==> src/rtl/fifo_pkg.sv <==
// Shared constants and pointer-code helpers for both sides of the async FIFO.
package fifo_pkg;

    localparam int DEF_DATA_WIDTH  = 8;
    localparam int DEF_PTR_WIDTH   = 4;
    localparam int DEF_SYNC_STAGES = 2;
    localparam int MAX_PTR_BITS    = 32;

    // Helpers work on a wide word; callers zero-extend in and truncate out.
    function automatic logic [MAX_PTR_BITS-1:0] gray2bin(input logic [MAX_PTR_BITS-1:0] g);
        logic [MAX_PTR_BITS-1:0] b;
        b[MAX_PTR_BITS-1] = g[MAX_PTR_BITS-1];
        for (int i = MAX_PTR_BITS - 2; i >= 0; i--) begin
            b[i] = b[i+1] ^ g[i];
        end
        return b;
    endfunction

    function automatic logic [MAX_PTR_BITS-1:0] bin2gray(input logic [MAX_PTR_BITS-1:0] b);
        return b ^ (b >> 1);
    endfunction

endpackage

==> src/rtl/fifo_ptr_sync.sv <==
// Multi-flop synchronizer for a Gray-coded pointer crossing into clk.
module fifo_ptr_sync #(
    parameter int WIDTH  = 5,
    parameter int STAGES = 2
) (
    input  logic             clk,
    input  logic             rst_n,
    input  logic [WIDTH-1:0] d_i,
    output logic [WIDTH-1:0] q_o
);

    logic [WIDTH-1:0] sync_q [STAGES];

    always_ff @(posedge clk or negedge rst_n) begin
        if (!rst_n) begin
            for (int i = 0; i < STAGES; i++) begin
                sync_q[i] <= '0;
            end
        end else begin
            sync_q[0] <= d_i;
            for (int i = 1; i < STAGES; i++) begin
                sync_q[i] <= sync_q[i-1];
            end
        end
    end

    assign q_o = sync_q[STAGES-1];

endmodule

==> src/rtl/fifo_read_ctrl.sv <==
// Read-side controller of an async FIFO: pointer sync, empty/level, pop strobe, data return.
// Define FIFO_RD_OUTREG_EN to add an output register stage (two-cycle read latency).
module fifo_read_ctrl
    import fifo_pkg::*;
#(
    parameter int DATA_WIDTH  = DEF_DATA_WIDTH,
    parameter int PTR_WIDTH   = DEF_PTR_WIDTH,
    parameter int SYNC_STAGES = DEF_SYNC_STAGES
) (
    input  logic                  r_clk,
    input  logic                  rresetn,
    input  logic                  flush,
    input  logic                  rd_enable,
    input  logic [PTR_WIDTH:0]    write_ptr_gray,
    input  logic [DATA_WIDTH-1:0] mem_rdata,
    output logic [PTR_WIDTH-1:0]  mem_raddr,
    output logic                  fifo_rd_enable,
    output logic [PTR_WIDTH:0]    read_ptr,
    output logic [PTR_WIDTH:0]    read_ptr_gray,
    output logic                  empty,
    output logic [PTR_WIDTH:0]    rd_level,
    output logic [DATA_WIDTH-1:0] rd_data,
    output logic                  rd_valid
);

    localparam int PW = PTR_WIDTH + 1;

    logic [PW-1:0] wptr_gray_sync;
    logic [PW-1:0] wptr_sync;
    logic [PW-1:0] read_ptr_q, read_ptr_d;
    logic [PW-1:0] read_ptr_gray_q;
    logic          valid_q;

    fifo_ptr_sync #(
        .WIDTH  (PW),
        .STAGES (SYNC_STAGES)
    ) u_wptr_sync (
        .clk   (r_clk),
        .rst_n (rresetn),
        .d_i   (write_ptr_gray),
        .q_o   (wptr_gray_sync)
    );

    assign wptr_sync = PW'(gray2bin(MAX_PTR_BITS'(wptr_gray_sync)));

    assign empty          = (read_ptr_q == wptr_sync);
    assign fifo_rd_enable = rd_enable & ~empty & ~flush;
    assign rd_level       = wptr_sync - read_ptr_q;
    assign mem_raddr      = read_ptr_q[PTR_WIDTH-1:0];

    // Flush has priority; fifo_rd_enable is already masked by flush.
    always_comb begin
        read_ptr_d = read_ptr_q;
        if (flush) begin
            read_ptr_d = '0;
        end else if (fifo_rd_enable) begin
            read_ptr_d = read_ptr_q + PW'(1);
        end
    end

    // Gray pointer registered from the next binary value so the crossing bus never glitches.
    always_ff @(posedge r_clk or negedge rresetn) begin
        if (!rresetn) begin
            read_ptr_q      <= '0;
            read_ptr_gray_q <= '0;
            valid_q         <= 1'b0;
        end else begin
            read_ptr_q      <= read_ptr_d;
            read_ptr_gray_q <= PW'(bin2gray(MAX_PTR_BITS'(read_ptr_d)));
            valid_q         <= fifo_rd_enable;
        end
    end

    assign read_ptr      = read_ptr_q;
    assign read_ptr_gray = read_ptr_gray_q;

`ifdef FIFO_RD_OUTREG_EN
    logic                  out_valid_q;
    logic [DATA_WIDTH-1:0] out_data_q;

    always_ff @(posedge r_clk or negedge rresetn) begin
        if (!rresetn) begin
            out_valid_q <= 1'b0;
            out_data_q  <= '0;
        end else if (flush) begin
            out_valid_q <= 1'b0;
            out_data_q  <= '0;
        end else begin
            out_valid_q <= valid_q;
            if (valid_q) begin
                out_data_q <= mem_rdata;
            end
        end
    end

    assign rd_valid = out_valid_q;
    assign rd_data  = out_data_q;
`else
    // Memory data is valid in the cycle after the strobe; gate it so idle/reset output is zero.
    assign rd_valid = valid_q;
    assign rd_data  = valid_q ? mem_rdata : '0;
`endif

endmodule

==> config.mk <==
export PLATFORM = asap7
export DESIGN_NAME = fifo_read_ctrl
export DESIGN_NICKNAME = d
export VERILOG_FILES = /design/src/rtl/fifo_pkg.sv /design/src/rtl/fifo_ptr_sync.sv /design/src/rtl/fifo_read_ctrl.sv
export SDC_FILE = /design/constraint.sdc
export NUM_CORES = 1
export LEC_CHECK = 0
export BUFFER_PORTS_ARGS = -buffer_cell BUFx3_ASAP7_75t_R
export CAP_MARGIN = 20
export CORE_ASPECT_RATIO = 1.5
export CORE_MARGIN = 1
export CORE_UTILIZATION = 51
export CORNER = WC
export CTS_CLUSTER_SIZE = 20
export DETAILED_ROUTE_END_ITERATION = 12
export HOLD_SLACK_MARGIN = 8.0
export PLACE_DENSITY = 0.81
export SYNTH_ARGS = -nofsm -noshare
export SYNTH_HDL_FRONTEND = slang
export SYNTH_SLANG_ARGS = --single-unit
export TNS_END_PERCENT = 100
==> constraint.sdc <==
# times in ps, capacitances in fF
create_clock -name r_clk -period 783 [get_ports r_clk]
set_clock_uncertainty 10 [all_clocks]
set_input_delay 78.3 -clock r_clk [delete_from_list [all_inputs] [get_ports r_clk]]
set_output_delay 78.3 -clock r_clk [all_outputs]
set_load 2 [all_outputs]
Word level (Yosys, flattened, before mapping)
Index checks and enable logic that the tools add are counted.
- output and inout port bits: 30
- memories: 0
- memory bits (writable): 0
- ROM bits: 0
- input port bits: 17
- bits in latches: 0
- word-level logic and storage cells: 20
- bits in registers: 21
- eq/ne operators: 1
- muxes and demuxes: 3
- divide/modulo/power cells: 0
- multipliers: 0
- reductions and logical operators: 0
- shift operators: 0
- $lt $le $gt $ge: 0
- add/subtract/negate cells: 2
- bitwise operators: 9
- operator list (cell ; number):
    $mux W5 ; 2
    $mux W8 ; 1
    $add A5 B1 Y5 const B ; 1
    $eq A5 B5 Y1 ; 1
    $sub A5 B5 Y5 ; 1
    $xor A5 B4 Y5 ; 1
    $xor A1 B1 Y1 ; 4
    $and A1 B1 Y1 ; 2
    $not A1 Y1 ; 2

Logic depth before layout (Yosys ltp)
- word-level depth: 11
- mapped depth: 10
- gate-level depth less buffers: 10

By module
Synthesis repeated with hierarchy kept, for this count alone.
- cells, all modules: 154
- area total of the unflattened synthesis: 20.776 um^2
- by module, submodules not included (module ; cells an instance ; times used ; area each (um^2)):
    fifo_read_ctrl ; 128 ; 1 ; 15.848
    fifo_ptr_sync ; 26 ; 1 ; 4.928

Worst setup path after synthesis
Ideal clock, no wire load.
- path kind: register to output
- from: reg u_wptr_sync.sync_q (netlist bit u_wptr_sync.q_o[4])
- to: out rd_level[4]
- data arrival time: 566.5 ps
- setup slack: 128.2 ps
- path buffers: 0
- cell stages (with the launch flop): 11
- cells stage by stage: DFFASRHQNx1 > XOR2x2 > XNOR2x1 > OR2x4 > AND3x1 > FAx1 > INVx1 > OAI22x1 > AO21x1 > OA211x2 > XNOR2x2
- longest elaborated chain between the ends: 5
- ends and longest elaborated chain (item ; RTL line ; RTL):
    from (decl) ; fifo_ptr_sync.sv:12 ; logic [WIDTH-1:0] sync_q [STAGES];
    from (signal, indexed assignment) ; fifo_ptr_sync.sv:22 ; sync_q[i] <= sync_q[i-1];
    $xor A1 B1 Y1 (4 in a row) ; fifo_pkg.sv:14 ; b[i] = b[i+1] ^ g[i];
    $sub A5 B5 Y5 * ; fifo_read_ctrl.sv:48 ; assign rd_level = wptr_sync - read_ptr_q;
    to (decl) ; fifo_read_ctrl.sv:21 ; output logic [PTR_WIDTH:0] rd_level,
Mark *: on every way between the ends. The rest lies on a longest branch, timed or not.

Final worst setup path
- from: reg u_wptr_sync.sync_q (netlist bit u_wptr_sync.q_o[3])
- to: out rd_level[4]
- longest elaborated chain between the ends: 5
- ends and longest elaborated chain (item ; RTL line):
    $xor A1 B1 Y1 * ; fifo_pkg.sv:14
    $xor A1 B1 Y1 (3 in a row) ; fifo_pkg.sv:14
    $sub A5 B5 Y5 * ; fifo_read_ctrl.sv:48
Marked as above.

==> impl_metrics.tcl <==
set metrics [dict create \
    cp.arrival_ps 670 \
    path_delay_family "XOR/XNOR gates" \
    final_cells 256 \
    vias_per_cell 5.20 \
    crit_path_max_incr_delay_ps 120 \
    crit_fanout 7 \
    finalMaxSlewViolations 0 \
    final_common_cell "BUFx3" \
    route.m3.wl_um 201 \
    cts.repair.resized 0 \
    grt_pass1_wl_um 601 \
    nNetsFinal 224 \
    avgSynthCellArea_um2 0.137 \
    netlist.area_leader.share_pct 41.8 \
    min_to "u_wptr_sync.sync_q[5]" \
    slowest_stage "DFFASRHQNx1" \
    power.share.clock_pct 24.9 \
    io_buffers 46 \
    finalHoldViolations 0 \
    cts_root_buffer "BUFx2" \
    power_leakage_uw 0.286 \
    grt_use_total_pct 7.24 \
    overflow 0 \
    areaGrowthSynthToFinish_pct 38.5 \
    status "finished clean" \
    reg2reg_depth 6 \
    switchingPower_uw 17.4 \
    yosysTopAreaCell "DFFASRHQNx1" \
    wl_m4_um 28 \
    internal_power_uw 35.3 \
    max_freq_mhz 1320 \
    dieArea_um2 63.9 \
    synth_area_um2 18.1 \
    num-fill-cells 201 \
    antennaDiodeCount 0 \
    cts_sinks 20 \
    die_x_um 6.87 \
    reg2reg_slack_ps 295 \
    hp-start "write_ptr_gray[0]" \
    clock_latency_ps 67 \
    cts.htree.levels 1 \
    numCtsBuffers 3 \
    dieHeight_um 9.30 \
    final_cell_mix "BUFx3 (46), INVx1 (24), DFFASRHQNx1 (20), TIEHIx1 (20), BUFx2 (15)" \
    crit_buf_inv 2 \
    fin_tns_setup_ps 0 \
    wl_per_cell_um 1.44 \
    ys_ff_latch 20 \
    final-setup-viol-count 0 \
    synth-seq-area-share_pct 41.8 \
    required_ps 695 \
    path_clk_slew_ps 49 \
    power_frac_comb_pct 39.5 \
    drc_errors 0 \
    m2_length_um 121 \
    yosysWarnings 1 \
    fin_util_pct 74.4 \
    top_layer_used "M5" \
    worst_slew_pin_slew_ps 142 \
    gp_congestion 0.521 \
    dpl.hpwl_um 295 \
    synth_cell_type_count 29 \
    synthCells 132 \
    drtPass1Iterations 3 \
    max_cap_viol_count 0 \
    cts_tree "done" \
    synthTopCellsByArea "DFFASRHQNx1 (42%), XNOR2x2 (7.1%), INVx1 (5.8%), AO21x1 (5.3%), AND2x2 (4.8%)" \
    start_util_pct 53.7 \
    cp.depth 11 \
    hold_depth 2 \
    drive_gt1_share_pct 47.1 \
    grt_max_degree 21 \
    core_um2 33.7 \
    path_cells "XOR2x2 -> XNOR2x1 -> OR2x4 -> AND3x1 -> FAx1 -> INVx1 -> OAI22x1 -> AO21x1 -> OA211x2 -> XNOR2x2 -> BUFx3" \
    rsz0062_at_grt "false" \
    crit_type "flip-flop to output pin" \
    cp-start-kind "flip-flop" \
    powerDensity_mw_per_mm2 2110 \
    num_vias 1332 \
    slew-limit-headroom_pct 55.6 \
    peakVddDrop_v 0.000828 \
    post-route-period-util_pct 96.9 \
    switching_share_pct 32.8 \
    clockBufferDepth 2 \
    routed_wl_um 368 \
    pin_count 47 \
    p_seq_share_pct 35.6 \
    ant_nets 0 \
    hp-class "input port to flip-flop" \
    period_needed_ps 758 \
    critPathCaptureType "output pin" \
    row_count 26 \
    r2r_start "read_ptr[2]" \
    grt_pass1_vias 1337 \
    rr_endpoint "read_ptr_gray[3]" \
    dpl.cell_count 240 \
    drt_first_iter_violations 31 \
]
per-stage QoR:
step / power (uW) / hold WS [ps] / setup slack, ps / cell area, um^2
floorplan: 32.4 / 40.1 / 128 / 19.0
global placement: 39.2 / 57.5 / 95.1 / 23.8
detailed placement: 39.5 / 58.6 / 84.4 / 23.8
CTS: 53.0 / 13.6 / 6.57 / 24.7
global route: 55.0 / 10.4 / 2.88 / 25.1
finish: 52.9 / 16.7 / 24.5 / 25.1
cell families (layout without fill, tap and decap cells):
family / after synthesis / in the layout / synth area share [%]
simple gates: 36 / 36 / 18.2
other cells: 1 / 20 / 0.241
fa+ha+maj: 2 / 2 / 2.25
compound gates: 28 / 28 / 17.3
flops: 20 / 20 / 41.8
buf+inv: 33 / 86 / 9.49
xor+xnor: 12 / 12 / 10.7
how the worst max path moves through the flow:
stage                        from           to  slack [ps]
2_1_floorplan  u_wptr_sync.q_o[4]  rd_level[4]         128
3_3_place_gp   u_wptr_sync.q_o[4]  rd_level[4]          95
3_5_place_dp   u_wptr_sync.q_o[4]  rd_level[4]          84
4_1_cts        u_wptr_sync.q_o[3]  rd_level[4]           7
5_1_grt        u_wptr_sync.q_o[3]  rd_level[4]           3
6_report       u_wptr_sync.q_o[3]  rd_level[4]          25
Yosys cell counts, drive strengths merged:
library cell / number
AND2: 10
OAI22: 1
AOI22: 1
NAND3: 1
AO21: 11
AND3: 9
AND4: 1
OR4: 1
OA221: 1
BUF: 9
OA21: 3
XOR2: 3
NAND2: 3
NOR2: 3
TIEHI: 1
FA: 2
XNOR2: 9
AOI21: 3
DFFASRHQN: 20
OR3: 5
OAI21: 2
INV: 24
AOI211: 1
OA211: 5
OR2: 3
power groups by stage:
stage	logic (uW)	registers, uW	clock network [uW]
final	20.9	18.9	13.2
after global routing	21.8	19.0	14.2
after CTS	20.5	18.9	13.5
after detailed placement	19.9	19.5	0
after global placement	19.7	19.5	0
after floorplan	13.3	19.1	0
routing by layer:
| metal | GRT usage, % | vias to the layer above |
|---|---|---|
| M7 | 0 | - |
| M6 | 0 | 0 |
| M5 | 3.55 | 0 |
| M4 | 1.90 | 19 |
| M3 | 15.6 | 85 |
| M2 | 14.0 | 691 |
| M1 | - | 537 |
worst reg2reg max path, delay by kind of cell, from the launching register on:
| family | cells | stage delay, ps |
|---|---|---|
| compound gates | 4 | 187 |
| simple gates | 1 | 42 |
| flops | 1 | 143 |
| xor+xnor | 1 | 82 |
timing repair:
item,CTS,global route
hold endpoints to repair,25,0
endpoints found under the setup margin,1,2
hold buffers,6,0
pin swaps,0,1
setup buffers,1,5
sequential cells by signal, indices dropped and copies added (netlist names):
signal,count
read_ptr_gray,5
u_wptr_sync.q_o,5
u_wptr_sync.sync_q,5
read_ptr,4
rd_valid,1
layout make-up:
type	instances	area (um^2)	share of cell area, %
multi-input combinational	78	8.78	35.0
sequential	20	7.58	30.2
timing repair buffer	58	4.90	19.5
tap	52	1.52	6.04
inverter	24	1.05	4.18
tie	20	0.875	3.49
clock buffer	4	0.394	1.57
Note: power is estimated with default switching activity, not from simulation.
